$ cat src/rtl/sdram_pkg.sv
// Shared SDRAM command encodings ({cs_n,ras_n,cas_n,we_n}) and refresh FSM states.
// Used by the init, arbiter and refresh blocks.
package sdram_pkg;

   localparam logic [3:0] NOP          = 4'b0111;
   localparam logic [3:0] PRECHARGE    = 4'b0010;
   localparam logic [3:0] AUTO_REFRESH = 4'b0001;
   localparam logic [3:0] ACTIVE       = 4'b0011;
   localparam logic [3:0] READ         = 4'b0101;
   localparam logic [3:0] WRITE        = 4'b0100;

   typedef enum logic [2:0] {
      ST_IDLE,
      ST_PRE,
      ST_TRP,
      ST_AR,
      ST_TRFC,
      ST_END
   } ref_state_t;

endpackage

$ cat src/rtl/sdram_ref_timer.sv
// Refresh interval tick generator and refresh debt tracker with sticky overflow.
module sdram_ref_timer #(
   parameter int REF_INTERVAL_CLK = 781,
   parameter int MAX_DEBT         = 8
) (
   input  logic       clk,
   input  logic       rst_n,
   input  logic       init_end,
   input  logic       ref_end,
   output logic [3:0] debt,
   output logic       overflow
);

   localparam int CNT_W = (REF_INTERVAL_CLK > 1) ? $clog2(REF_INTERVAL_CLK) : 1;
   localparam logic [CNT_W-1:0] CNT_LAST = CNT_W'(REF_INTERVAL_CLK - 1);
   localparam logic [3:0] DEBT_MAX = 4'(MAX_DEBT);

   logic [CNT_W-1:0] cnt;
   logic             tick;

   assign tick = init_end && (cnt == CNT_LAST);

   always_ff @(posedge clk) begin
      if (!rst_n) begin
         cnt      <= '0;
         debt     <= '0;
         overflow <= 1'b0;
      end else begin
         if (init_end)
            cnt <= (cnt == CNT_LAST) ? '0 : cnt + 1'b1;
         // A tick landing with ref_end cancels out; a tick at saturation only flags
         case ({tick, ref_end})
            2'b10: begin
               if (debt == DEBT_MAX)
                  overflow <= 1'b1;
               else
                  debt <= debt + 4'd1;
            end
            2'b01: begin
               if (debt != '0)
                  debt <= debt - 4'd1;
            end
            default: ;
         endcase
      end
   end

endmodule

$ cat src/rtl/sdram_ref_ctrl.sv
// SDRAM auto-refresh controller: PRECHARGE-all then a burst of AUTO_REFRESH per grant.
// Optional SDRAM_REF_STAT_EN adds ref_stat_cnt, a wrapping count of completed sequences.
module sdram_ref_ctrl
   import sdram_pkg::*;
#(
   parameter int REF_INTERVAL_CLK = 781,
   parameter int TRP_CLK          = 2,
   parameter int TRFC_CLK         = 7,
   parameter int REF_BURST        = 2,
   parameter int MAX_DEBT         = 8,
   parameter int URGENT_LVL       = 6,
   parameter int BA_W             = 2,
   parameter int ADDR_W           = 13
) (
   input  logic              sys_clk,
   input  logic              sys_rst_n,
   input  logic              init_end,
   input  logic              ref_en,
   output logic              ref_req,
   output logic              ref_urgent,
   output logic [3:0]        ref_cmd,
   output logic [BA_W-1:0]   ref_ba,
   output logic [ADDR_W-1:0] ref_addr,
   output logic              ref_end,
   output logic [3:0]        ref_debt,
   output logic              ref_overflow
`ifdef SDRAM_REF_STAT_EN
   ,output logic [15:0]      ref_stat_cnt
`endif
);

   localparam int WAIT_MAX = (TRP_CLK > TRFC_CLK) ? TRP_CLK : TRFC_CLK;
   localparam int WAIT_W   = $clog2(WAIT_MAX + 1);
   localparam logic [WAIT_W-1:0] TRP_LAST  = WAIT_W'(TRP_CLK - 1);
   localparam logic [WAIT_W-1:0] TRFC_LAST = WAIT_W'(TRFC_CLK - 1);
   localparam logic [2:0]        BURST     = 3'(REF_BURST);

   ref_state_t        state, state_nxt;
   logic [WAIT_W-1:0] wait_cnt, wait_nxt;
   logic [2:0]        ref_cnt, ref_cnt_nxt;
   logic [3:0]        cmd_nxt;

   sdram_ref_timer #(
      .REF_INTERVAL_CLK(REF_INTERVAL_CLK),
      .MAX_DEBT        (MAX_DEBT)
   ) u_timer (
      .clk     (sys_clk),
      .rst_n   (sys_rst_n),
      .init_end(init_end),
      .ref_end (ref_end),
      .debt    (ref_debt),
      .overflow(ref_overflow)
   );

   assign ref_ba     = '1;
   assign ref_addr   = '1;
   assign ref_end    = (state == ST_END);
   assign ref_req    = (ref_debt != '0) && (state == ST_IDLE);
   assign ref_urgent = (ref_debt >= 4'(URGENT_LVL));

   always_ff @(posedge sys_clk) begin
      if (!sys_rst_n) begin
         state    <= ST_IDLE;
         wait_cnt <= '0;
         ref_cnt  <= '0;
         ref_cmd  <= NOP;
      end else begin
         state    <= state_nxt;
         wait_cnt <= wait_nxt;
         ref_cnt  <= ref_cnt_nxt;
         ref_cmd  <= cmd_nxt;
      end
   end

   always_comb begin
      state_nxt   = state;
      wait_nxt    = '0;
      ref_cnt_nxt = ref_cnt;
      cmd_nxt     = NOP;
      case (state)
         ST_IDLE: begin
            ref_cnt_nxt = '0;
            if (ref_en && init_end && (ref_debt != '0))
               state_nxt = ST_PRE;
         end
         ST_PRE: begin
            cmd_nxt   = PRECHARGE;
            state_nxt = ST_TRP;
         end
         ST_TRP: begin
            if (wait_cnt == TRP_LAST)
               state_nxt = ST_AR;
            else
               wait_nxt = wait_cnt + 1'b1;
         end
         ST_AR: begin
            cmd_nxt     = AUTO_REFRESH;
            ref_cnt_nxt = ref_cnt + 3'd1;
            state_nxt   = ST_TRFC;
         end
         ST_TRFC: begin
            if (wait_cnt == TRFC_LAST)
               state_nxt = (ref_cnt == BURST) ? ST_END : ST_AR;
            else
               wait_nxt = wait_cnt + 1'b1;
         end
         ST_END:  state_nxt = ST_IDLE;
         default: state_nxt = ST_IDLE;
      endcase
   end

`ifdef SDRAM_REF_STAT_EN
   always_ff @(posedge sys_clk) begin
      if (!sys_rst_n)
         ref_stat_cnt <= '0;
      else if (state == ST_END)
         ref_stat_cnt <= ref_stat_cnt + 16'd1;
   end
`endif

endmodule
$ cat config.mk
export PLATFORM = asap7
export DESIGN_NAME = sdram_ref_ctrl
export DESIGN_NICKNAME = d
export VERILOG_FILES = /design/src/rtl/sdram_pkg.sv /design/src/rtl/sdram_ref_timer.sv /design/src/rtl/sdram_ref_ctrl.sv
export SDC_FILE = /design/constraint.sdc
export NUM_CORES = 1
export LEC_CHECK = 0
export BUFFER_PORTS_ARGS = -buffer_cell BUFx2_ASAP7_75t_R
export CAP_MARGIN = 0
export CORE_ASPECT_RATIO = 1.25
export CORE_MARGIN = 1.2
export CORE_UTILIZATION = 50
export CORNER = BC
export DETAILED_ROUTE_END_ITERATION = 6
export GPL_TIMING_DRIVEN = 0
export PLACE_DENSITY = 0.73
export SLEW_MARGIN = 30
export SYNTH_ARGS = -nofsm -noshare
export SYNTH_HDL_FRONTEND = slang
export SYNTH_HIERARCHICAL = 1
export SYNTH_MINIMUM_KEEP_SIZE = 0
export SYNTH_SLANG_ARGS = --single-unit
$ cat constraint.sdc
# times in ps, capacitances in fF
create_clock -name sys_clk -period 530 [get_ports sys_clk]
set_input_delay 79.5 -clock sys_clk [delete_from_list [all_inputs] [get_ports sys_clk]]
set_output_delay 79.5 -clock sys_clk [all_outputs]
set_load 2 [all_outputs]
==> flow_metrics.py <==
metrics = {
    "global_route": {
        "gr-total-overflow": 0,
        "grtUsageTotal_pct": 5.74,
        "grt_max_degree": 15,
        "grt_pass1_wl_um": 691,
        "first_global_vias": 1599,
    },
    "layout": {
        "final_cells": 297,
        "fillCellCount": 299,
        "area_growth_pct": 14.3,
        "drive_above_1_share_pct": 36.1,
        "final_nets": 247,
        "final_cell_area_um2": 28.4,
        "antenna_cells": 0,
    },
    "timing": {
        "fin_setup_tns_ps": 0,
        "clock_skew_ps": 2.96,
        "min_period_over_period_pct": 50.6,
        "whs_ps": 37.5,
        "setup_viol": 0,
        "relSlewSlack_pct": 86.8,
        "rsz0062_at_grt": "no",
        "final_max_slew_viol_count": 0,
        "period_minus_slack_ps": 268,
        "tightest_slew_ps": 42.3,
        "timing.final.hold_violations": 0,
        "max_clock_freq_ghz": 3.73,
    },
    "setup_path": {
        "cpPeakStageDelay_ps": 31,
        "r2r_slack_ps": 268,
        "cp_cell_sequence": "BUFx2 -> INVx1 -> OR4x1 -> OR4x1 -> BUFx3 -> AND2x2 -> FAx1 -> INVx1 -> OR3x1 -> AO31x2 -> AOI21x1 -> OA21x2",
        "worstPathRequired_ps": 560,
        "critPathMaxFanout": 10,
        "startpoint_type": "input port",
        "r2r_end": "u_timer/debt[2]$_SDFFE_PN0P_",
        "rr_worst_depth": 11,
        "critical_path.n_buffers_inverters": 4,
        "slowest_stage": "OR4x1",
        "r2r_start": "u_timer/cnt[6]$_SDFFE_PN0P_",
        "end_kind": "flop",
        "arrival_ps": 298,
        "critPathTopFamily": "simple AND/OR/NAND/NOR gates",
        "path_class": "input port to flop",
    },
    "yosys": {
        "synth_top_area_share_pct": 31.7,
        "syn_inst": 209,
        "synth_compound_area_share_pct": 21.8,
        "netlist_area_um2": 24.9,
        "synth_warnings": 33,
        "syn_avg_cell_area_um2": 0.119,
        "synth.top_cells.by_area": "DFFHQNx1 (32%), OA21x2 (6.2%), AND3x1 (6.0%)",
        "synth_simple_gate_area_share_pct": 29.4,
        "synth_top_area_cell": "DFFHQNx1",
        "ys_seq_area_share_pct": 31.7,
        "ys_ff_latch": 27,
        "synth_cell_types": 34,
        "synthAdderAreaFrac_pct": 0.821,
        "synth_xor_area_share_pct": 2.64,
        "synth_comb_area_leader": "simple AND/OR/NAND/NOR gates",
    },
    "worst_hold_path": {
        "holdCritPathClass": "flop to flop",
        "min_path_cells": 1,
        "hold_start": "u_timer/overflow$_SDFFE_PN0P_",
        "hold_end": "u_timer/overflow$_SDFFE_PN0P_",
    },
    "cts": {
        "htreeDepth": 1,
        "max-clock-path-buffers": 2,
        "clkSinkCount": 27,
        "cts_buffers": 3,
        "cts_root_buf": "BUFx2",
        "cts_resized": 0,
        "cts_tree": "done",
        "clkSlewWorstSetupHoldPaths_ps": 33,
        "clkLatencyLatePin_ps": 37,
        "cts_hold_buffers": 0,
        "cts_setup_buffers": 0,
    },
    "routing": {
        "wirelength_um": 408,
        "final_antenna_net_count": 0,
        "m4WireLength_um": 19,
        "m2_length_um": 182,
        "routed_via_density": 5.93,
        "wl_m3_um": 192,
        "drt_iter0_markers": 40,
        "first_pass_iters": 2,
        "num_vias": 1762,
        "drc_errors": 0,
        "wire_per_inst_um": 1.37,
    },
    "job": {
        "maxCapViolCount": 0,
    },
    "outcome": {
        "status": "finished, final reports clean",
    },
    "pwr": {
        "p_leak_nw": 19.5,
        "ir_drop_mv": 1.90,
        "power.density_nw_per_um2": 7030,
    },
    "placement": {
        "placed_area_um2": 28.1,
        "gp_congestion": 0.473,
        "place_inst": 293,
        "io_buffers": 14,
        "place_hpwl_um": 316,
    },
    "floorplanning": {
        "start_util_pct": 52.5,
        "ios": 31,
        "coreArea_um2": 47.4,
        "die_x_um": 8.71,
        "num_rows": 28,
        "chipHeight_um": 10.3,
        "dieArea_um2": 89.5,
    },
}
==> per-stage QoR <==
stage | power [mW] | utilization [%] | worst slack, ps
floorplan | 0.161 | - | 248
global placement | 0.169 | 59.4 | 219
detailed placement | 0.169 | 59.4 | 218
CTS | 0.200 | 60.0 | 263
global route | 0.206 | 60.0 | 255
finish | 0.200 | 60.0 | 262
==> worst register-to-register path: stages, from the launching register on <==
cell and delay, ps:
DFFHQNx1 54, INVx1 14, OR4x1 32, OR4x1 27
BUFx3 20, AND2x2 19, FAx1 19, INVx1 9
OR3x1 22, AO31x2 17, AOI21x1 8, OA21x2 17
==> cell type report <==
cell class	count	area, um2	area share [%]
plain buffers	23	2.00	7.03
clock buffers	4	0.292	1.03
inverters	30	1.31	4.62
multi-input cells	127	13.6	47.8
flip-flops and latches	27	7.87	27.7
well taps	56	1.63	5.75
tie cells	16	0.700	2.46
repair buffers	14	1.02	3.59
==> cells in the mapped netlist (all sizes together) <==
master and number:
FA 1, INV 30, OR3 11, AND4 7
DFFHQN 27, AOI211 2, XNOR2 4, OA21 15
OR4 7, BUF 23, AND3 18, AO21 7
AO32 2, AOI221 1, AND2 12, AO31 3
AO221 1, NAND2 12, OR5 4, TIELO 1
AOI21 4, OA31 1, TIEHI 1, OA211 4
OR2 4, NOR3 1, OAI21 4, NOR2 2
==> registers in the layout, summed over array words and instances, names as in the netlist <==
register / count
u_timer/debt: 4
ref_cmd: 3
ref_cnt: 3
state: 3
wait_cnt: 3
u_timer/cnt: 10
u_timer/overflow: 1
==> metal layers <==
metal  global-route usage (%)  vias to the layer above  part of all wire, %
M1                          -                      748                    -
M2                       13.0                      937                   45
M3                       11.1                       59                   47
M4                       1.49                       18                  4.7
M5                       2.26                        0                  3.4
M6                          0                        0                    0
M7                          0                        -                    0
==> worst max path at each step <==
stage | start | slack [ps] | endpoint | cells after the start
2_1_floorplan | init_end | 248 | u_timer/debt[2]$_SDFFE_PN0P_ | 11
3_3_place_gp | init_end | 219 | u_timer/debt[2]$_SDFFE_PN0P_ | 12
3_5_place_dp | init_end | 218 | u_timer/debt[2]$_SDFFE_PN0P_ | 12
4_1_cts | init_end | 263 | u_timer/debt[2]$_SDFFE_PN0P_ | 12
5_1_grt | init_end | 255 | u_timer/debt[2]$_SDFFE_PN0P_ | 12
6_report | init_end | 262 | u_timer/debt[2]$_SDFFE_PN0P_ | 12
==> kinds of logic after synthesis <==
logic type,Yosys count
xor+xnor,4
flops,27
compound gates,44
simple gates,78
buf+inv,53
fa+ha+maj,1
other cells,2
==> power by group <==
group          total (mW)  leakage (nW)  internal, mW  switching [mW]
registers          0.0888          4.32        0.0845         0.00434
logic              0.0775          15.0        0.0385          0.0390
clock network      0.0334         0.174        0.0102          0.0232
total               0.200          19.5         0.133          0.0666
==> layout by cell type (no fill, tap or decap), drive strengths merged <==
cell type / n
OR5: 4
OR3: 11
AO31: 3
AOI21: 4
INV: 30
XNOR2: 4
OAI21: 4
OR2: 4
FA: 1
BUF: 41
AOI221: 1
AO221: 1
NOR3: 1
TIELO: 1
NAND2: 12
OA31: 1
OA21: 15
OA211: 4
NOR2: 2
TIEHI: 15
OR4: 7
AND3: 18
AND2: 12
AOI211: 2
AO21: 7
DFFHQN: 27
AO32: 2
AND4: 7
(Power assumes the default switching activity.)
